This design was run with a modified .lib file in place of the original IHP SG13G2 PDK's. Gate delays, capacitances and power were changed (see the excerpt below), so these are not the results of the original IHP SG13G2. The PDK's .lef, .gds and wire RC files are unchanged.

$ cat config.mk
export PLATFORM = ihp-sg13g2
export DESIGN_NAME = pc_seq_flat
export DESIGN_NICKNAME = d
export VERILOG_FILES = /design/src/rtl/pc_seq_if.sv /design/src/rtl/pc_seq.sv /design/src/flat_wrapper.sv
export SDC_FILE = /design/constraint.sdc
export NUM_CORES = 1
export LEC_CHECK = 0
export BUFFER_PORTS_ARGS = -buffer_cell sg13g2_buf_1
export CORE_ASPECT_RATIO = 1.75
export CORE_MARGIN = 20
export CORE_UTILIZATION = 31
export CTS_CLUSTER_SIZE = 5
export DETAILED_ROUTE_END_ITERATION = 6
export LIB_FILES = /design/modified/sg13g2_stdcell_typ_1p20V_25C.lib
export SYNTH_ARGS = -nofsm -noshare
export SYNTH_HDL_FRONTEND = slang
export SYNTH_SLANG_ARGS = --single-unit
$ cat constraint.sdc
create_clock -name clk -period 1.3 [get_ports clk]
set_input_delay 0.065 -clock clk [delete_from_list [all_inputs] [get_ports clk]]
set_output_delay 0.065 -clock clk [all_outputs]
set_load 0.02 [all_outputs]
$ cat src/rtl/pc_seq_if.sv
// pc_seq_if: control-unit / stack-side bundle for the program-counter sequencer.
//
// Signals (direction as seen by the sequencer, i.e. the slave modport):
//   en            in   start request from the control unit
//   control_bus   in   4-bit instruction class
//   z_flag        in   ALU zero flag (used by JZ)
//   s_flag        in   ALU sign flag (used by JS)
//   stk_data_out  in   target word from the external data stack
//   stk_pop       out  one-cycle pop strobe to the external stack
//   pc            out  program counter
//   fin_sig       out  one-cycle completion pulse
//   busy          out  instruction in flight
//   halted        out  EXIT has been executed
//   fault         out  sticky error flag
interface pc_seq_if #(
    parameter int DATA_LEN = 8,
    parameter int PC_W     = 6
);
    logic                en;
    logic [3:0]          control_bus;
    logic                z_flag;
    logic                s_flag;
    logic [DATA_LEN-1:0] stk_data_out;
    logic                stk_pop;
    logic [PC_W-1:0]     pc;
    logic                fin_sig;
    logic                busy;
    logic                halted;
    logic                fault;

    // Control unit / testbench side
    modport master (
        output en, control_bus, z_flag, s_flag, stk_data_out,
        input  stk_pop, pc, fin_sig, busy, halted, fault
    );

    // Sequencer side
    modport slave (
        input  en, control_bus, z_flag, s_flag, stk_data_out,
        output stk_pop, pc, fin_sig, busy, halted, fault
    );
endinterface

$ cat src/rtl/pc_seq.sv
// pc_seq: program-counter sequencer.
//
// Walks the PC per instruction class presented on control_bus, fetches
// branch/call targets from the external data stack with a one-cycle pop
// strobe, keeps an internal return-address stack for CALL/RET, range-checks
// every jump target and raises a sticky fault flag on any error.
//
// Ports:
//   clk   clock, all state changes on the rising edge
//   rstn  asynchronous active-low reset
//   ctl   pc_seq_if.slave bundle (en, control_bus, flags, stack data in;
//         stk_pop, pc, fin_sig, busy, halted, fault out; all outputs registered)
module pc_seq #(
    parameter int  INST_CAP  = 20,
    parameter int  DATA_LEN  = 8,
    parameter int  RET_DEPTH = 4,
    localparam int PC_W      = $clog2(INST_CAP) + 1
) (
    input  logic     clk,
    input  logic     rstn,
    pc_seq_if.slave  ctl
);

    localparam int SPW  = $clog2(RET_DEPTH + 1);
    localparam int IDXW = (RET_DEPTH > 1) ? $clog2(RET_DEPTH) : 1;
    localparam int TW   = (DATA_LEN > PC_W) ? DATA_LEN : PC_W;

    typedef enum logic [2:0] {
        S_IDLE = 3'd0,
        S_ADV  = 3'd1,
        S_POP  = 3'd2,
        S_BR   = 3'd3,
        S_RET  = 3'd4,
        S_HALT = 3'd5
    } state_e;

    typedef enum logic [2:0] {
        OP_ADV  = 3'd0,
        OP_JMP  = 3'd1,
        OP_JZ   = 3'd2,
        OP_JS   = 3'd3,
        OP_CALL = 3'd4,
        OP_RET  = 3'd5,
        OP_EXIT = 3'd6
    } op_e;

    // STALL codes (1000-1110) fall through to ADV together with 0000-0010.
    function automatic op_e decode(input logic [3:0] cb);
        op_e op;
        case (cb)
            4'b0011: op = OP_JMP;
            4'b0100: op = OP_JZ;
            4'b0101: op = OP_JS;
            4'b0110: op = OP_CALL;
            4'b0111: op = OP_RET;
            4'b1111: op = OP_EXIT;
            default: op = OP_ADV;
        endcase
        return op;
    endfunction

    state_e            state_q, state_d;
    op_e               op_q, op_d;
    logic [PC_W-1:0]   pc_q, pc_d;
    logic              stk_pop_q, stk_pop_d;
    logic              fin_q, fin_d;
    logic              busy_q, busy_d;
    logic              halted_q, halted_d;
    logic              fault_q, fault_d;

    logic [PC_W-1:0]   ret_q [RET_DEPTH];
    logic [SPW-1:0]    sp_q;

    logic              push_s;
    logic              pop_s;
    logic [PC_W-1:0]   pc_inc_s;
    logic [PC_W-1:0]   tgt_s;
    logic [TW-1:0]     tgt_ext_s;
    logic              unused_tgt_s;
    logic              tgt_oor_s;
    logic              taken_s;
    logic              stk_full_s;
    logic              stk_empty_s;
    logic [IDXW-1:0]   wr_idx_s;
    logic [IDXW-1:0]   top_idx_s;
    logic [PC_W-1:0]   top_s;

    // Saturating increment, target resize/range check and return-stack taps.
    always_comb begin
        pc_inc_s     = (pc_q >= PC_W'(INST_CAP - 1)) ? pc_q : (pc_q + PC_W'(1));
        tgt_ext_s    = TW'(ctl.stk_data_out);
        tgt_s        = tgt_ext_s[PC_W-1:0];
        unused_tgt_s = ^tgt_ext_s;
        tgt_oor_s    = (tgt_s >= PC_W'(INST_CAP));
        stk_full_s   = (sp_q == SPW'(RET_DEPTH));
        stk_empty_s  = (sp_q == {SPW{1'b0}});
        wr_idx_s     = IDXW'(sp_q);
        top_idx_s    = IDXW'(sp_q - SPW'(1));
        top_s        = ret_q[top_idx_s];
    end

    // Branch take decision; flags are only consumed in BR.
    always_comb begin
        taken_s = 1'b0;
        case (op_q)
            OP_JMP, OP_CALL: taken_s = 1'b1;
            OP_JZ:           taken_s = ctl.z_flag;
            OP_JS:           taken_s = ctl.s_flag;
            default:         taken_s = 1'b0;
        endcase
    end

    // Next-state and next-output logic.
    always_comb begin
        state_d   = state_q;
        op_d      = op_q;
        pc_d      = pc_q;
        stk_pop_d = 1'b0;
        fin_d     = 1'b0;
        halted_d  = halted_q;
        fault_d   = fault_q;
        push_s    = 1'b0;
        pop_s     = 1'b0;

        case (state_q)
            S_IDLE: begin
                if (ctl.en) begin
                    op_d = decode(ctl.control_bus);
                    case (op_d)
                        OP_JMP, OP_JZ, OP_JS, OP_CALL: begin
                            state_d   = S_POP;
                            stk_pop_d = 1'b1;
                        end
                        OP_RET:  state_d = S_RET;
                        OP_EXIT: begin
                            state_d  = S_HALT;
                            halted_d = 1'b1;
                        end
                        default: state_d = S_ADV;
                    endcase
                end else begin
                    state_d = S_IDLE;
                end
            end
            S_ADV: begin
                pc_d    = pc_inc_s;
                fin_d   = 1'b1;
                state_d = S_IDLE;
            end
            S_POP: begin
                // Target word is sampled at the following (BR) edge.
                state_d = S_BR;
            end
            S_BR: begin
                if (taken_s && tgt_oor_s) begin
                    fault_d = 1'b1;
                    pc_d    = pc_inc_s;
                end else if (taken_s && (op_q == OP_CALL) && stk_full_s) begin
                    fault_d = 1'b1;
                    pc_d    = pc_inc_s;
                end else if (taken_s && (op_q == OP_CALL)) begin
                    push_s  = 1'b1;
                    pc_d    = tgt_s;
                end else if (taken_s) begin
                    pc_d    = tgt_s;
                end else begin
                    pc_d    = pc_inc_s;
                end
                fin_d   = 1'b1;
                state_d = S_IDLE;
            end
            S_RET: begin
                if (!stk_empty_s) begin
                    pc_d  = top_s;
                    pop_s = 1'b1;
                end else begin
                    fault_d = 1'b1;
                    pc_d    = pc_inc_s;
                end
                fin_d   = 1'b1;
                state_d = S_IDLE;
            end
            S_HALT: begin
                // Absorbing until reset; pc frozen, no pulses.
                state_d = S_HALT;
            end
            default: begin
                state_d = S_IDLE;
            end
        endcase

        busy_d = (state_d != S_IDLE) && (state_d != S_HALT);
    end

    // State and registered outputs.
    always_ff @(posedge clk or negedge rstn) begin
        if (!rstn) begin
            state_q   <= S_IDLE;
            op_q      <= OP_ADV;
            pc_q      <= {PC_W{1'b0}};
            stk_pop_q <= 1'b0;
            fin_q     <= 1'b0;
            busy_q    <= 1'b0;
            halted_q  <= 1'b0;
            fault_q   <= 1'b0;
        end else begin
            state_q   <= state_d;
            op_q      <= op_d;
            pc_q      <= pc_d;
            stk_pop_q <= stk_pop_d;
            fin_q     <= fin_d;
            busy_q    <= busy_d;
            halted_q  <= halted_d;
            fault_q   <= fault_d;
        end
    end

    // Return-address stack: entries plus occupancy count.
    always_ff @(posedge clk or negedge rstn) begin
        if (!rstn) begin
            sp_q <= {SPW{1'b0}};
            for (int i = 0; i < RET_DEPTH; i++) begin
                ret_q[i] <= {PC_W{1'b0}};
            end
        end else if (push_s) begin
            ret_q[wr_idx_s] <= pc_inc_s;
            sp_q            <= sp_q + SPW'(1);
        end else if (pop_s) begin
            sp_q <= sp_q - SPW'(1);
        end else begin
            sp_q <= sp_q;
        end
    end

    assign ctl.pc      = pc_q;
    assign ctl.stk_pop = stk_pop_q;
    assign ctl.fin_sig = fin_q;
    assign ctl.busy    = busy_q;
    assign ctl.halted  = halted_q;
    assign ctl.fault   = fault_q;

endmodule

$ cat src/flat_wrapper.sv
// flat-port wrapper written by rule: the top's interface ports become plain ports
module pc_seq_flat 
#(
    parameter int  INST_CAP  = 20,
    parameter int  DATA_LEN  = 8,
    parameter int  RET_DEPTH = 4,
    localparam int PC_W      = $clog2(INST_CAP) + 1
)
  (clk, rstn, ctl_en, ctl_control_bus, ctl_z_flag, ctl_s_flag, ctl_stk_data_out, ctl_stk_pop, ctl_pc, ctl_fin_sig, ctl_busy, ctl_halted, ctl_fault);
  pc_seq_if #(.DATA_LEN(DATA_LEN), .PC_W(6)) ctl_i ();
  input  logic clk;
  input  logic rstn;
  input wire logic [$bits(ctl_i.en)-1:0] ctl_en;
  input wire logic [$bits(ctl_i.control_bus)-1:0] ctl_control_bus;
  input wire logic [$bits(ctl_i.z_flag)-1:0] ctl_z_flag;
  input wire logic [$bits(ctl_i.s_flag)-1:0] ctl_s_flag;
  input wire logic [$bits(ctl_i.stk_data_out)-1:0] ctl_stk_data_out;
  output wire logic [$bits(ctl_i.stk_pop)-1:0] ctl_stk_pop;
  output wire logic [$bits(ctl_i.pc)-1:0] ctl_pc;
  output wire logic [$bits(ctl_i.fin_sig)-1:0] ctl_fin_sig;
  output wire logic [$bits(ctl_i.busy)-1:0] ctl_busy;
  output wire logic [$bits(ctl_i.halted)-1:0] ctl_halted;
  output wire logic [$bits(ctl_i.fault)-1:0] ctl_fault;
  assign ctl_i.en = ctl_en;
  assign ctl_i.control_bus = ctl_control_bus;
  assign ctl_i.z_flag = ctl_z_flag;
  assign ctl_i.s_flag = ctl_s_flag;
  assign ctl_i.stk_data_out = ctl_stk_data_out;
  assign ctl_stk_pop = ctl_i.stk_pop;
  assign ctl_pc = ctl_i.pc;
  assign ctl_fin_sig = ctl_i.fin_sig;
  assign ctl_busy = ctl_i.busy;
  assign ctl_halted = ctl_i.halted;
  assign ctl_fault = ctl_i.fault;
  pc_seq #(.INST_CAP(INST_CAP), .DATA_LEN(DATA_LEN), .RET_DEPTH(RET_DEPTH)) u_core (.clk(clk), .rstn(rstn), .ctl(ctl_i));
endmodule
$ cat ihp-sg13g2_excerpts/config.mk
# Some lines of ihp-sg13g2/config.mk
# A value set with ?= is a default, which the design's own settings replace.
export DONT_USE_CELLS += \
sg13g2_lgcp_1 \
sg13g2_sighold \
sg13g2_slgcp_1 \
sg13g2_dfrbp_2
export MIN_ROUTING_LAYER    ?= Metal2
export MAX_ROUTING_LAYER    ?= Metal5
$ cat ihp-sg13g2_excerpts/tech.lef
# Some lines of ihp-sg13g2/lef/sg13g2_tech.lef
LAYER Metal1
  TYPE ROUTING ;
  DIRECTION HORIZONTAL ;
  PITCH 0.42 ;
  WIDTH 0.16 ;
END Metal1
LAYER Metal2
  TYPE ROUTING ;
  DIRECTION VERTICAL ;
  PITCH 0.48 ;
  WIDTH 0.20 ;
END Metal2
LAYER Metal3
  TYPE ROUTING ;
  DIRECTION HORIZONTAL ;
  PITCH 0.42 ;
  WIDTH 0.20 ;
END Metal3
LAYER Metal4
  TYPE ROUTING ;
  DIRECTION VERTICAL ;
  PITCH 0.48 ;
  WIDTH 0.20 ;
END Metal4
LAYER Metal5
  TYPE ROUTING ;
  DIRECTION HORIZONTAL ;
  PITCH 0.42 ;
  WIDTH 0.20 ;
END Metal5
# Some lines of ihp-sg13g2/lef/sg13g2_stdcell.lef
SITE CoreSite
  CLASS CORE ;
  SIZE 0.48 BY 3.78 ;
END CoreSite
$ cat ihp-sg13g2_excerpts/setRC.tcl
# Some lines of ihp-sg13g2/setRC.tcl
# kohm/um and pF/um, for estimates until the routed wires are extracted.
set_layer_rc -layer Metal2 -resistance 2.53519E-03 -capacitance 1.69121E-04
set_layer_rc -layer Metal3 -resistance 1.54329E-03 -capacitance 1.82832E-04
set_layer_rc -layer Metal4 -resistance 6.31424E-04 -capacitance 1.66454E-04
set_layer_rc -layer Metal5 -resistance 6.84051E-04 -capacitance 8.57431E-05
set_wire_rc -signal -resistance 2.07259E-03 -capacitance 1.73072E-04
set_wire_rc -clock -resistance 2.48603E-03 -capacitance 1.44812E-04
$ cat ihp-sg13g2_excerpts/modified/cells.lib
/* modified .lib: these are not the original PDK's values */
/* Excerpt of the modified library that the flow read. It holds, for a selection of cell families,
   the type with the most total area after synthesis of the first run. Some cells of the worst setup
   path after synthesis of the first run are included. Delay tables are given for some arcs of that
   path, cut to the rows and columns near its slews and loads. Of an arc's conditions, only those
   that set its delay on the path are kept. Further tables are examples, with their first few index
   points only. Other cells, attributes and tables are omitted. */
/* /design/modified/sg13g2_stdcell_typ_1p20V_25C.lib (modified) */
library (sg13g2_stdcell_typ_1p20V_25C) {
  delay_model : table_lookup;
  capacitive_load_unit (1,pf);
  leakage_power_unit : "1pW";
  time_unit : "1ns";
  voltage_unit : "1V";
  nom_voltage : 1.2;
  power_lut_template (POWER_7x7ds1) {
    variable_1 : input_transition_time;
    variable_2 : total_output_net_capacitance;
  }
  lu_table_template (TIMING_DELAY_7x7ds1) {
    variable_1 : input_net_transition;
    variable_2 : total_output_net_capacitance;
  }
  power_lut_template (passive_POWER_7x1ds1) {
    variable_1 : input_transition_time;
  }
  cell (sg13g2_a22oi_1) {
    area : 10.8486;
    cell_leakage_power : 97.2055;
    pin (Y) {
      direction : "output";
      function : "!((A1*A2)+(B1*B2))";
      timing () {
        related_pin : "A1";
        timing_sense : negative_unate;
        timing_type : combinational;
        cell_rise (TIMING_DELAY_7x7ds1) {
          index_1 ("0.0186, 0.0966, 0.174");
          index_2 ("0.001, 0.0234, 0.039");
          values ( \
            "0.0535345, 0.183694, 0.272984", \
            "0.0812077, 0.216667, 0.306326", \
            "0.097664, 0.244113, 0.334573" \
          );
        }
      }
    }
    pin (A1) {
      direction : "input";
      capacitance : 0.00316568;
    }
    pin (A2) {
      direction : "input";
      capacitance : 0.0031576;
    }
    pin (B1) {
      direction : "input";
      capacitance : 0.00309863;
    }
    pin (B2) {
      direction : "input";
      capacitance : 0.0030757;
    }
  }
  cell (sg13g2_and4_1) {
    area : 14.5152;
    cell_leakage_power : 116.97;
    pin (X) {
      direction : "output";
      function : "(A*B*C*D)";
      timing () {
        related_pin : "C";
        timing_sense : positive_unate;
        timing_type : combinational;
        cell_rise (TIMING_DELAY_7x7ds1) {
          index_1 ("0.0186, 0.0966, 0.174");
          index_2 ("0.001, 0.0234");
          values ( \
            "0.101758, 0.164169", \
            "0.122989, 0.185617", \
            "0.139171, 0.20266" \
          );
        }
      }
    }
    pin (A) {
      direction : "input";
      capacitance : 0.00225128;
    }
    pin (B) {
      direction : "input";
      capacitance : 0.002371;
    }
    pin (C) {
      direction : "input";
      capacitance : 0.00236663;
    }
    pin (D) {
      direction : "input";
      capacitance : 0.00237419;
    }
  }
  cell (sg13g2_buf_1) {
    area : 7.2576;
    cell_leakage_power : 56.2617;
    pin (X) {
      direction : "output";
      function : "A";
    }
    pin (A) {
      direction : "input";
      capacitance : 0.00196915;
    }
  }
  cell (sg13g2_buf_8) {
    area : 23.5872;
    pin (X) {
      direction : "output";
      function : "A";
      timing () {
        related_pin : "A";
        timing_sense : positive_unate;
        timing_type : combinational;
        cell_rise (TIMING_DELAY_7x7ds1) {
          index_1 ("0.0186, 0.0966");
          index_2 ("0.001, 0.1872, 0.312");
          values ( \
            "0.0502834, 0.11584, 0.15532", \
            "0.0843107, 0.150926, 0.190272" \
          );
        }
      }
    }
    pin (A) {
      direction : "input";
      capacitance : 0.00745223;
    }
  }
  cell (sg13g2_dfrbpq_1) {
    area : 48.9888;
    cell_leakage_power : 311.415;
    pin (Q) {
      direction : "output";
      function : "IQ";
      timing () {
        related_pin : "CLK";
        timing_sense : non_unate;
        timing_type : rising_edge;
        cell_rise (TIMING_DELAY_7x7ds1) {
          index_1 ("0.0186, 0.0966");
          index_2 ("0.001, 0.0234");
          values ( \
            "0.10004, 0.141796", \
            "0.124085, 0.166209" \
          );
        }
      }
    }
    pin (CLK) {
      direction : "input";
      capacitance : 0.00240962;
      internal_power () {
        rise_power (passive_POWER_7x1ds1) {
          index_1 ("0.0186, 0.0966");
          values ( \
            "0.00916884, 0.00884821" \
          );
        }
      }
    }
    pin (D) {
      direction : "input";
      capacitance : 0.00123507;
    }
    pin (RESET_B) {
      direction : "input";
      capacitance : 0.00442539;
    }
    ff (IQ,IQN) {
      clear : "RESET_B'";
      clocked_on : "CLK";
      next_state : "D";
    }
  }
  cell (sg13g2_inv_1) {
    area : 5.4432;
    cell_leakage_power : 53.5527;
    pin (Y) {
      direction : "output";
      function : "!(A)";
      timing () {
        related_pin : "A";
        timing_sense : negative_unate;
        timing_type : combinational;
        cell_rise (TIMING_DELAY_7x7ds1) {
          index_1 ("0.0186, 0.0966");
          index_2 ("0.001, 0.0234, 0.039");
          values ( \
            "0.0160405, 0.0662196, 0.0999469", \
            "0.0310701, 0.0993556, 0.134427" \
          );
        }
      }
    }
    pin (A) {
      direction : "input";
      capacitance : 0.00298215;
    }
  }
  cell (sg13g2_mux2_1) {
    area : 18.144;
    cell_leakage_power : 115.779;
    pin (X) {
      direction : "output";
      function : "(!S*A0)+(S*A1)";
      timing () {
        related_pin : "S";
        timing_sense : negative_unate;
        timing_type : combinational;
        when : "(A0 * !A1)";
        cell_rise (TIMING_DELAY_7x7ds1) {
          index_1 ("0.0186, 0.0966, 0.174");
          index_2 ("0.001, 0.0234");
          values ( \
            "0.104006, 0.166324", \
            "0.133977, 0.196388", \
            "0.152616, 0.215004" \
          );
        }
      }
      internal_power () {
        related_pin : "S";
        rise_power (POWER_7x7ds1) {
          index_1 ("0.0186, 0.0966");
          index_2 ("0.001, 0.0234");
          values ( \
            "0.00726142, 0.0075659", \
            "0.00718834, 0.00747738" \
          );
        }
      }
    }
    pin (A0) {
      direction : "input";
      capacitance : 0.00308641;
    }
    pin (A1) {
      direction : "input";
      capacitance : 0.00320192;
    }
    pin (S) {
      direction : "input";
      capacitance : 0.00560584;
    }
  }
  cell (sg13g2_nand2_1) {
    area : 7.2576;
    cell_leakage_power : 36.5605;
    pin (Y) {
      direction : "output";
      function : "!(A*B)";
    }
    pin (A) {
      direction : "input";
      capacitance : 0.00337654;
    }
    pin (B) {
      direction : "input";
      capacitance : 0.0034844;
    }
  }
  cell (sg13g2_nand3_1) {
    area : 9.072;
    pin (Y) {
      direction : "output";
      function : "!(A*B*C)";
      timing () {
        related_pin : "C";
        timing_sense : negative_unate;
        timing_type : combinational;
        cell_fall (TIMING_DELAY_7x7ds1) {
          index_1 ("0.0186, 0.0966");
          index_2 ("0.001, 0.0234");
          values ( \
            "0.0577226, 0.194438", \
            "0.0837218, 0.226001" \
          );
        }
      }
    }
    pin (A) {
      direction : "input";
      capacitance : 0.00336933;
    }
    pin (B) {
      direction : "input";
      capacitance : 0.0035211;
    }
    pin (C) {
      direction : "input";
      capacitance : 0.00348563;
    }
  }
  cell (sg13g2_nor2b_1) {
    area : 9.072;
    cell_leakage_power : 95.0883;
    pin (Y) {
      direction : "output";
      function : "!(A+!B_N)";
    }
    pin (A) {
      direction : "input";
      capacitance : 0.0026019;
    }
    pin (B_N) {
      direction : "input";
      capacitance : 0.00201668;
    }
  }
  cell (sg13g2_nor2b_2) {
    area : 12.7008;
    pin (Y) {
      direction : "output";
      function : "!(A+!B_N)";
      timing () {
        related_pin : "B_N";
        timing_sense : positive_unate;
        timing_type : combinational;
        cell_rise (TIMING_DELAY_7x7ds1) {
          index_1 ("0.0186, 0.0966");
          index_2 ("0.001, 0.0468");
          values ( \
            "0.080914, 0.220401", \
            "0.120082, 0.259691" \
          );
        }
      }
    }
    pin (A) {
      direction : "input";
      capacitance : 0.00504777;
    }
    pin (B_N) {
      direction : "input";
      capacitance : 0.00238562;
    }
  }
  cell (sg13g2_o21ai_1) {
    area : 9.072;
    cell_leakage_power : 77.2504;
    pin (Y) {
      direction : "output";
      function : "!((A1+A2)*B1)";
      timing () {
        related_pin : "A1";
        timing_sense : negative_unate;
        timing_type : combinational;
        cell_rise (TIMING_DELAY_7x7ds1) {
          index_1 ("0.0186, 0.0966");
          index_2 ("0.001, 0.0234, 0.039");
          values ( \
            "0.0695152, 0.232572, 0.344223", \
            "0.0991622, 0.266273, 0.378219" \
          );
        }
      }
      internal_power () {
        related_pin : "B1";
        rise_power (POWER_7x7ds1) {
          index_1 ("0.0186, 0.0966, 0.174");
          index_2 ("0.001, 0.0234, 0.039");
          values ( \
            "0.000949377, 0.00123727, 0.001233", \
            "0.000863401, 0.00110496, 0.00112681", \
            "0.000946523, 0.00102387, 0.00110031" \
          );
        }
      }
    }
    pin (A1) {
      direction : "input";
      capacitance : 0.00276467;
    }
    pin (A2) {
      direction : "input";
      capacitance : 0.00273929;
    }
    pin (B1) {
      direction : "input";
      capacitance : 0.0026319;
    }
  }
  cell (sg13g2_or2_1) {
    area : 9.072;
    cell_leakage_power : 93.0649;
    pin (X) {
      direction : "output";
      function : "(A+B)";
      timing () {
        related_pin : "A";
        timing_sense : positive_unate;
        timing_type : combinational;
        cell_rise (TIMING_DELAY_7x7ds1) {
          index_1 ("0.0186, 0.0966, 0.174");
          index_2 ("0.001, 0.0234");
          values ( \
            "0.0603124, 0.130905", \
            "0.100078, 0.17123", \
            "0.125722, 0.197804" \
          );
        }
      }
    }
    pin (A) {
      direction : "input";
      capacitance : 0.00298719;
    }
    pin (B) {
      direction : "input";
      capacitance : 0.00277952;
    }
  }
  cell (sg13g2_xnor2_1) {
    area : 14.5152;
    cell_leakage_power : 124.651;
    pin (Y) {
      direction : "output";
      function : "!(A^B)";
      timing () {
        related_pin : "A";
        timing_sense : non_unate;
        timing_type : combinational;
        cell_rise (TIMING_DELAY_7x7ds1) {
          index_1 ("0.0186, 0.0966, 0.174");
          index_2 ("0.001, 0.0234");
          values ( \
            "0.0451488, 0.154724", \
            "0.0680084, 0.181424", \
            "0.0822092, 0.204485" \
          );
        }
      }
    }
    pin (A) {
      direction : "input";
      capacitance : 0.00511583;
    }
    pin (B) {
      direction : "input";
      capacitance : 0.00463036;
    }
  }
}
# results with the modified .lib
# Cells and area after synthesis of the first run, for the excerpt's cell types

Instances and area:

| cell                          | number | area (µm²) |
|---|---|---|
| dfrbpq_1                      | 44     | 2155.5 |
| mux2_1                        | 27     | 489.9 |
| o21ai_1                       | 16     | 145.2 |
| a22oi_1                       | 10     | 108.5 |
| nand2_1                       | 13     | 94.3 |
| nand3_1                       | 9      | 81.6 |
| nor2b_1                       | 8      | 72.6 |
| inv_1                         | 13     | 70.8 |
| buf_1                         | 8      | 58.1 |
| buf_8                         | 2      | 47.2 |
| and4_1                        | 2      | 29.0 |
| xnor2_1                       | 2      | 29.0 |
| or2_1                         | 3      | 27.2 |
| nor2b_2                       | 2      | 25.4 |
| types not in the excerpt (17) | 52     | 700.4 |
| total                         | 211    | 4134.6 |

# Worst setup path after synthesis of the first run, arc by arc

OpenSTA, ideal clock, no wires.

Path type: reg-to-reg
Launch clock arrival: 0.0000 ns

Arc by arc:

| cell     | arc      | edges        | slew at the input (ns) | fanout | load capacitance (pF) | cell delay (ns) | arrival at the output (ns) |
|---|---|---|---|---|---|---|---|
| dfrbpq_1 | CLK -> Q | rise -> rise | 0.0000                 | 1      | 0.0076                | 0.1065          | 0.1065 |
| buf_8    | A -> X   | rise -> rise | 0.0271                 | 8      | 0.0228                | 0.0617          | 0.1682 |
| nor2b_2  | B_N -> Y | rise -> rise | 0.0227                 | 3      | 0.0075                | 0.1028          | 0.2710 |
| and4_1   | C -> X   | rise -> rise | 0.0524                 | 3      | 0.0097                | 0.1353          | 0.4064 |
| nand3_1  | C -> Y   | rise -> fall | 0.0485                 | 4      | 0.0129                | 0.1416          | 0.5479 |
| nand2b_2 | A_N -> Y | fall -> fall | 0.1346                 | 6      | 0.0333                | 0.2113          | 0.7593 |
| mux2_1   | S -> X   | fall -> rise | 0.1161                 | 1      | 0.0012                | 0.1393          | 0.8986 |

Arrival: 0.8986 ns
Data required time: 1.2251 ns
Setup slack: 0.3266 ns

# results with the modified .lib
==> results of run 1 <==
-- area by class of cell --
type                       count  share of cell area, %
sequential                    44                   47.2
timing repair buffer          43                   6.83
inverter                      13                   1.55
clock buffer                  13                   5.44
multi-input combinational    142                   39.0
-- cell families (layout without fill, tap and decap cells) --
family / after synthesis / count (layout) / share of synthesized area, %
and+or+nand+nor: 66 / 66 / 14.8
xor gates and xnor gates: 4 / 4 / 1.40
buffers and inverters: 25 / 69 / 4.83
DFF: 44 / 44 / 52.1
muxes: 33 / 33 / 17.4
AOI/OAI and AO/OA: 39 / 39 / 9.43
-- path summary, 6_finish.rpt --
path                                    from                 to
setup / recovery           u_core.state_q[0]    u_core.ret_q[2]
hold / removal                        ctl_en    u_core.ctl.busy
setup reg to reg           u_core.state_q[0]    u_core.ret_q[2]
hold reg to reg             u_core.ctl.fault   u_core.ctl.fault
max in group asynchronous               rstn   u_core.ret_q[17]
min in group asynchronous               rstn  u_core.state_q[2]
-- cell usage after synthesis --
| master | count | share of area (%) |
|---|---|---|
| buf_4 | 1 | 0.35 |
| and2_1 | 3 | 0.66 |
| xnor2_1 | 2 | 0.70 |
| a221oi_1 | 2 | 0.70 |
| and4_1 | 2 | 0.70 |
| nand3b_1 | 3 | 0.92 |
| nor2_1 | 6 | 1.1 |
| nand4_1 | 3 | 0.79 |
| inv_1 | 13 | 1.7 |
| or2_1 | 3 | 0.66 |
| or3_1 | 1 | 0.31 |
| a21o_1 | 2 | 0.61 |
| a22oi_1 | 10 | 2.6 |
| mux4_1 | 6 | 5.5 |
| nor4_1 | 1 | 0.26 |
| buf_2 | 1 | 0.22 |
| buf_8 | 2 | 1.1 |
| nand2_1 | 13 | 2.3 |
| and3_1 | 1 | 0.31 |
| nor2b_2 | 2 | 0.61 |
| mux2_1 | 27 | 12 |
| nor2b_1 | 8 | 1.8 |
| dfrbpq_1 | 44 | 52 |
| nand3_1 | 9 | 2.0 |
| a21oi_1 | 9 | 2.0 |
| nand2b_1 | 5 | 1.1 |
| o21ai_1 | 16 | 3.5 |
| xor2_1 | 2 | 0.70 |
| nand2b_2 | 1 | 0.35 |
| buf_1 | 8 | 1.4 |
| nor3_1 | 5 | 1.1 |
-- metrics by stage --
step                hold slack, ps  instances  utilization, %  power [mW]
finish                        94.3        255            35.7        2.32
global placement               186        242            33.7        1.54
floorplan                      118        211               -        1.51
CTS                           85.3        255            35.7        2.33
detailed placement             188        242            33.7        1.54
global route                   102        255            35.7        2.39
-- critical path, cell delays in order (launching register included) --
cell	delay (ps)
dfrbpq_1	160
nor2b_2	150
and4_1	150
nand3_1	180
or2_1	290
mux2_1	160
-- sequential cells by signal, indices dropped and copies added (netlist names) --
register	flops
u_core.state_q	3
u_core.ctl.fin_sig	1
u_core.ctl.pc	6
u_core.ctl.stk_pop	1
u_core.ret_q	24
u_core.ctl.halted	1
u_core.sp_q	3
u_core.op_q	3
u_core.ctl.fault	1
u_core.ctl.busy	1
-- power breakdown --
part	total [mW]	switching, mW	internal (mW)
Sequential	1.48	0	1.48
Combinational	0.0480	0.0343	0.0136
Clock	0.785	0.308	0.476
Total	2.32	0.342	1.97
-- per-layer routing --
metal   GRT usage (%)  vias to the layer above
Metal4              0                        0
Metal3           6.46                       21
Metal1              -                      882
Metal2           10.4                      770
Metal5              0                        -
==> results.txt, run 1 <==
* Status: completed
- Wire segments on Metal3 add up to 3140 um in the final route.
* Number of antenna-violating nets in the routed design: 0
* Wire length of the first global-routing pass: 10900 um
* Most common cell after layout, fill and taps aside: dfrbpq_1
* Max-fanout violation count: 0
- Buffers added to address setup during post-CTS repair amount to 0.
- Max-cap check violation count: 0
- WL/cell: 27.8 um
* Sequential share of the synthesized area: 52.1%
- Timing-limited maximum frequency: 862 MHz
- The analysis attributes to cell leakage a power of 399 nW.
- The routed layout has 1673 vias.
* Netlist area before placement: 0.00414 mm2
- During I/O placement, the number of pins put on the boundary was 28.
- For this run, the number of Yosys warnings is 1.
- Max IR drop VDD: 2.40 mV
- Number of H-tree levels: 3
* Metal4 Routed Length: 87 um
- Number of setup violations in the final report: 0
- Worst clock skew: 2.96 ps
- Setup slack on the worst reg-to-reg path comes out at 140 ps.
- Syn Inst Count: 211
- Per-cell via count in the routed design: 6.56
* Worst-case headroom to the max-slew limit: 88.3%
* Area taken by multi-input logic gates: 0.00178 mm2
- The root buffer cell chosen for the clock tree is buf_8.
* Core area: 0.0128 mm2
- After layout, the worst setup slack is 139 ps.
* Count of routing violations after the opening detailed-route iteration: 74
- Post-Synthesis Net Count: 228
* CTS tree: built
- The floorplan step set the die height to 193 um.
* Hold Path Cell Cnt: 3
* Flip-flop and latch count after synthesis: 44
* Max Used Layer: Metal4
- The net count of the finished layout is 270.
- The library cells used most frequently in the layout, excluding fill and tap cells, are 44 x dfrbpq_1, 43 x buf_1, 27 x mux2_1.
- Critical Path Sink Type: register
- The final hold violation count came to 0.
- The floorplan step defined a die boundary enclosing 0.0245 mm2.
* Die width: 127 um
* Final routed DRC violation total: 0
- Once placement finished, the instance area stood at 0.00432 mm2.
- Drt first pass iters: 4
* Data arrival time of the critical path: 1230 ps
- Once detailed placement completed, the half-perimeter wirelength came to 5520 um.
- Storage cell area: 0.00216 mm2
- Adding up every negative setup slack in the final design gives 0 ps.
- Site Rows: 39
- In this run, post-CTS repair resized a total of 0 instances.
* Category of the most critical setup path: reg -> reg
- In this run the worst path has a maximum fanout of 8.
- Clock insertion delay at the later pin of the skew report: 150 ps
* Hold WC Path Type: in -> reg
- Placement Setup Slack: 129 ps
* Clock Tree Buf Depth: 2
- Total gr overflow: 0
- Area growth from synthesis to layout: 10.4%
- For this design the ratio of total power to cell area is 507 mW/mm2.
- Clock period minus final worst setup slack: 1160 ps
* Well tap count: 0
- Count of cells along the worst register-to-register path: 5
* Global-route usage over all layers: 4.11%
- Fraction of the cycle the final worst path needs: 89.3%
- Initial core utilization: 32.3%
* Number of clock sinks seen by CTS: 44
- Cells with a size suffix above 1 make up 6.27% of the layout.
* Aggregate routed wire length: 7090 um
- For this block, wires on Metal2 add up to 3860 um.
- The number of antenna diodes in the final layout is 0.
- Setup repair after global routing left no endpoint under its margin.
- The via count of the first global-routing pass is 1649.
- Routability cong.: 0.521
* Worst-Margin Slew: 293 ps
* Number of buffers created by CTS: 9
- IO buf count: 25
- Largest net degree at the start of global routing: 9
- Clock-pin slew was measured on the worst setup and hold paths at 20 ps.
- The max-slew violation total from the final report is 0.
- Number of antenna violations at the first check in global routing: 0
* CTS Hold Buffers Added: 0
- With fillers left out, the area of the finished cells amounts to 0.00457 mm2.
- After filler insertion, the fill cell instance count of the layout stands at 832.
* Synthesized area divided by synthesized cell count: 19.6 um2
- At the worst endpoint, the required time is 1370 ps.
- Library cells used by synthesis: 31
- STA classifies the critical path startpoint as a register.
Power figures use the tool's default switching activity.
==> inputs of run 2 (changes only) <==
CORE_UTILIZATION = 58   (was 31)
PLACE_DENSITY = 0.82   (was default)
# results with the modified .lib
==> results.txt, run 2 (synthesized netlist as in run 1, its figures left out) <==
- Dpl cell area: 0.00431 mm2 (about the same)
- The count of hold-fix buffers inserted at cts came to 0 (unchanged).
- The count of max-cap constraint violations was 0 (unchanged).
- The amount of wire on Metal4 after detailed routing is 541 um (+520%).
- Via count of the first global-routing pass: 1698 (+3.0%)
* Pwr/cell area: 458 mW/mm2 (-9.7%)
* Leakage power total: 116 nW (-71%)
- Counting flops per register, the top entry is u_core.ret_q.
- The largest individual stage delay along the critical path comes from the cell nand2b_2.
- The overall fraction of global-route tracks in use came to 6.40% (+2.3 points).
- The final RePlAce weighted congestion was 0.531 (+1.9%).
* Largest fanout on the critical path: 8 (unchanged)
* Aggregate routed wire length: 6850 um (-3.4%)
- Clock period minus final worst setup slack: 1180 ps (+16.3 ps)
- The achievable clock frequency is 850 MHz (-1.4%).
- In this run the worst hold path is classified as in -> reg.
* Critical Path Sink Type: register
* Clock insertion delay at the later pin of the skew report: 190 ps (+40 ps)
- The max-slew violation total from the final report came to 0 (unchanged).
- Metal3 wire length: 2630 um (-16%)
* Fill cell total of the finished layout: 313 (-62%)
- Number of antenna-violating nets in the routed design: 0 (unchanged)
* Post-CTS clock slew at the launch and capture registers of the worst setup and hold paths: 40 ps (+20 ps)
- The footprint of the multi-input gates was 0.00178 mm2 (+0.10%).
- Net count, final: 269 (-0.37%)
* Total gr overflow: 0 (unchanged)
* Max-fanout violation count: 0 (unchanged)
- The number of vias per cell after detailed routing is 6.86 (+4.5%).
- The clock buffer count from CTS came to 9 (unchanged).
- The vias after detailed routing is 1742 (+4.1%).
- The data arrival at the endpoint of the critical path was 1290 ps (+60 ps).
- Worst-Margin Slew: 428 ps (+135 ps)
- RSZ-0062 raised after global routing: false
* Fraction of the cycle the final worst path needs: 90.5% (+1.3 points)
* Wire length of the first global-routing pass: 11000 um (+0.33%)
- The Metal2 routed wirelength after detailed routing was 3660 um (-5.1%).
* Site Rows: 28 (-28%)
- Critical path data required time: 1420 ps (+50 ps)
- Delay of the slowest critical-path stage: 280 ps (about the same)
- Number of setup violations in the final report: 0 (unchanged)
* Worst clock skew: 5.36 ps (+2.40 ps)
- Walking the worst path, the cells encountered are nor2b_2 > and4_1 > nand3_1 > nand2b_2 > mux2_1.
- Diode count: 0 (unchanged)
* Initial core utilization: 61.7% (+29 points)
- The final hold violation count came to 0 (unchanged).
* Number of H-tree levels: 3 (unchanged)
* Status: completed
- IO buf count: 25 (unchanged)
- Core area: 0.00671 mm2 (-48%)
* Post-layout instance area: 0.00448 mm2 (-1.8%)
- Utilization after layout: 66.9% (+31 points)
- Max IR drop VDD: 2.73 mV (+13%)
- Die area: 0.0157 mm2 (-36%)
- Worst-case headroom to the max-slew limit: 82.9% (-5.4 points)
* Largest net degree at the start of global routing: 9 (unchanged)
- WL/cell: 27.0 um (-3.1%)
- The number of search-and-repair iterations in the first detailed-routing pass was 4 (unchanged).
- The share of final-layout standard cells stronger than drive strength 1 is 7.48% (+1.2 points).
- The top cell types in the final layout, fill and taps aside, are 44 x dfrbpq_1, 40 x buf_1, 27 x mux2_1.
- Category of the most critical setup path: reg -> reg
- The maximum buffer depth of the clock tree is 2 (unchanged).
- Num ports: 28 (unchanged)
- CTS placed an instance of buf_4 at the clock tree root.
* Storage cell area: 0.00216 mm2 (unchanged)
- Startpoint class of the critical path: register
- The total power of the final layout was 2.06 mW (-11%).
- The vertical die dimension is 152 um (-21%).
* Final routed DRC violation total: 0 (unchanged)
- Number of flip-flops under the largest register name: 24 (unchanged)
- TritonCTS built the clock tree.
- The TritonCTS sink count is 44 (unchanged).
- Well tap count: 0 (unchanged)
* Max Used Layer: Metal5
- The die extent in x is 104 um (-18%).
* HPWL Detailed: 5380 um (-2.5%)
- Most common cell after layout, fill and taps aside: dfrbpq_1
* Count of routing violations after the opening detailed-route iteration: 108 (+46%)
* Area growth from synthesis to layout: 8.42%
- The final-layout setup total negative slack is 0 ps (unchanged).
- Number of antenna violations at the first check in global routing: 0 (unchanged)
## run 2: power breakdown
part           switching, mW  total (mW)  internal [mW]
logic                 0.0321      0.0454         0.0133
registers                  0        1.48           1.48
clock network          0.267       0.530          0.263
## run 2: critical path, delay by kind of cell, from the launching register on
family        cells  cell delay (ps)
mux               1              170
simple gates      4              770
flops             1              160
## run 2: metal layers
metal,GRT usage (%),vias to the layer above
Metal5,0,-
Metal4,0.393,3
Metal3,8.42,69
Metal2,18.0,794
Metal1,-,876
## run 2: path summary, 6_finish.rpt
| kind | startpoint | to | slack, ps | cells past startpoint |
|---|---|---|---|---|
| worst max-delay path | u_core.state_q[0] | u_core.ret_q[17] | 120 | 5 |
| worst min-delay path | ctl_en | u_core.ctl.busy | 50 | 3 |
| worst max register to register | u_core.state_q[0] | u_core.ret_q[17] | 120 | 5 |
| worst min register to register | u_core.ctl.halted | u_core.ctl.halted | 190 | 2 |
| max in group asynchronous | rstn | u_core.ret_q[1] | 830 | 3 |
| min in group asynchronous | rstn | u_core.ctl.stk_pop | 100 | 1 |
## run 2: layout make-up
class                   instances  area share (%)
clock buffers                  13            3.72
inverters                      13            1.58
multi-input cells             142            39.7
flip-flops and latches         44            48.1
repair buffers                 42            6.88
## run 2: what timing repair did
action | CTS | global route
setup buffers | 0 | 0
gates resized for setup | 0 | 1
setup endpoints to repair | 0 | 1
## run 2: through the flow
step           worst slack (ps)  hold WS [ps]  instances
2_1_floorplan               327           118        211
3_3_place_gp                160           183        241
3_5_place_dp                110           187        241
4_1_cts                    99.0          36.9        254
5_1_grt                    36.2          51.5        254
6_report                    123          46.6        254
==> inputs of run 3 (changes only) <==
CELL_PAD_IN_SITES_DETAIL_PLACEMENT = 0   (was default)
CELL_PAD_IN_SITES_GLOBAL_PLACEMENT = 1   (was default)
CORE_UTILIZATION = 48   (was 58)
CTS_CLUSTER_SIZE = 8   (was 5)
PLACE_DENSITY = default   (was 0.82)
PLACE_DENSITY_LB_ADDON = 0.1   (was default)
SKIP_LAST_GASP = 1   (was default)
# results with the modified .lib
==> results.txt, run 3 (synthesized netlist as in run 1, its figures left out) <==
* Post-cts repair resize count: 0 (unchanged)
* Fraction of final layout cells sized beyond drive strength 1: 7.06% (-0.42 points)
- The root buffer cell chosen for the clock tree is buf_4.
- The setup slack on the worst flop-to-flop path came to 130 ps (about the same).
* Per-cell via count in the routed design: 6.65 (-3.0%)
* Pwr/cell area: 459 mW/mm2 (+0.15%)
- Well tap count: 0 (unchanged)
- The core area came to 0.00816 mm2 (+22%).
* Max-fanout violation count: 0 (unchanged)
- Fraction of the cycle the final worst path needs: 90.0% (-0.50 points)
* Wire length of the first global-routing pass: 11300 um (+2.6%)
* Post-CTS clock slew at the launch and capture registers of the worst setup and hold paths: 40 ps (about the same)
- Number of flip-flops under the largest register name: 24 (unchanged)
* Die area: 0.0179 mm2 (+14%)
- The worst hold path begins at ctl_en.
- Crit path max-delay family: simple AND/OR/NAND/NOR gates
* CTS Hold Buffers Added: 0 (unchanged)
- Critical Path Sink Type: register
- Delay of the slowest critical-path stage: 300 ps (+20 ps)
* Pins Over Slew Limit: 0 (unchanged)
- The tightest slew margin relative to the limit came to 89.3% (+6.4 points).
- Global-route usage over all layers: 5.90% (-0.50 points)
- Max IR drop VDD: 4.65 mV (+71%)
- End of the worst register-to-register path: u_core.ret_q[2]
- The count of max-cap constraint violations came to 0 (unchanged).
- Status: completed
* Register with the most flip-flops: u_core.ret_q
* Die Height: 163 um (+7.3%)
- Diode count: 0 (unchanged)
- The clock latency on the worst-skew pair was 200 ps (about the same).
- The layout net count came to 270 (+0.37%).
- The overflow left after global routing was 0 (unchanged).
* Startpoint of the worst register-to-register path: u_core.state_q[0]
- The post-detailed-route wirelength per cell is 28.3 um (+5.0%).
- The number of I/O pins is 28 (unchanged).
* Area growth from synthesis to layout: 8.56%
- TritonCTS built the clock tree.
- Worst-Margin Slew: 268 ps (-160 ps)
- The number of cells on the worst reg-to-reg path is 5 (unchanged).
- The DRC marker count from the first detailed-route iteration came to 88 (-19%).
- The largest net degree at the start of global routing is 9 (unchanged).
- The TritonCTS sink count came to 44 (unchanged).
- Aggregate routed wire length: 7220 um (+5.5%)
* Hold WC Path Type: in -> reg
- Routability cong.: 0.516 (-2.9%)
- End point of the worst hold path: u_core.ctl.busy
* Critical path data required time: 1420 ps (about the same)
- Leaving out fill and tap cells, the most frequent cell in the layout is dfrbpq_1.
* Leakage power total: 184 nW (+58%)
- The post-detailed-route DRC marker count was 0 (unchanged).
* Clock period minus final worst setup slack: 1170 ps (-6.56 ps)
- Clock Tree Buf Depth: 2 (unchanged)
* Number of setup violations in the final report: 0 (unchanged)
- Setup repair after global routing left no endpoint under its margin.
- Number of antenna violations at the first check in global routing: 0 (unchanged)
- The worst hold path stage count came to 3 (unchanged).
- IO buf count: 25 (unchanged)
- The total half-perimeter wirelength after legalization and detailed placement came to 5780 um (+7.4%).
- STA classifies the critical path startpoint as a register.
- Post-CTS Setup Repair Bufs: 0 (unchanged)
- The clock buffer count from CTS came to 9 (unchanged).
- Critical Path, Cell by Cell: nor2b_2 > and4_1 > nand3_1 > or2_1 > mux2_1
* Buffers plus inverters on the worst setup path: 0 (unchanged)
- The initial standard-cell utilization of the core was 50.7% (-11 points).
- Total number of vias: 1696 (-2.6%)
- The total power of the final layout came to 2.06 mW (+0.27%).
* Fin. Hold Viols: 0 (unchanged)
- The data arrival at the endpoint of the critical path is 1290 ps (about the same).
- The number of H-tree levels was 3 (unchanged).
- The count of standard-cell rows is 31 (+11%).
- Drt first pass iters: 4 (unchanged)
- The worst setup path is of the reg -> reg kind.
- Largest fanout on the critical path: 8 (unchanged)
* Worst clock skew: 6.73 ps (+1.37 ps)
* CP max-delay cell: or2_1
- Leaving out fill and tap cells, the most frequent cells in the layout are 44 x dfrbpq_1, 41 x buf_1, 27 x mux2_1.
- The number of routed nets with antenna violations was 0 (unchanged).
- The via count of the first global-routing pass is 1690 (-0.47%).
- The die extent in x was 110 um (+6.1%).
- Setup Total Neg Slack: 0 ps (unchanged)
- Timing-limited maximum frequency: 854 MHz (+0.56%)
[run 3: changes by cell type in the layout (fill, tap and decap cells not counted)]
cell,change
or2_2,-1
or2_1,+1
buf_1,+1
[run 3: routing by layer]
metal / vias up / routed length [um] / global-route usage (%)
Metal5: - / 0 / 0
Metal4: 0 / 224 / 0
Metal3: 37 / 2820 / 8.19
Metal2: 775 / 4180 / 16.6
Metal1: 884 / - / -
[run 3: where the power goes]
part | switching [mW] | internal, mW
clock network | 0.271 | 0.263
logic | 0.0339 | 0.0131
registers | 0 | 1.48
total | 0.305 | 1.76
[run 3: worst max path at each step]
stage                        startpoint                to  slack (ps)  cells after the start
floorplan             u_core.state_q[0]  u_core.ret_q[16]         330                      6
CTS                   u_core.state_q[0]   u_core.ret_q[2]         130                      5
global route          u_core.state_q[0]   u_core.ret_q[2]          50                      5
finish                u_core.state_q[0]   u_core.ret_q[2]         130                      5
detailed placement  ctl_stk_data_out[3]   u_core.ret_q[4]         130                      6
global placement    ctl_stk_data_out[3]   u_core.ret_q[5]         140                      6
[run 3: stage by stage]
step                util (%)  worst slack, ps  hold WS [ps]  cell area [um2]  instances
finish                  55.0              130          46.7             4490        255
global route            55.0             54.2          46.3             4490        255
CTS                     55.0              128          26.7             4490        255
detailed placement      53.0              127           191             4320        242
global placement        53.0              145           191             4320        242
floorplan                  -              327           118             4140        211
[run 3: final cells by class]
| cell class | count | area, um2 |
|---|---|---|
| clock buffer | 13 | 167 |
| timing repair buffer | 43 | 316 |
| multi-input combinational | 142 | 1780 |
| sequential | 44 | 2160 |
| inverter | 13 | 70.8 |
| fill | 438 | 3670 |
[run 3: worst reg2reg max path, stage delays in order (launching register included)]
cell and delay, ps:
dfrbpq_1 170, nor2b_2 150, and4_1 150, nand3_1 180, or2_1 300, mux2_1 160
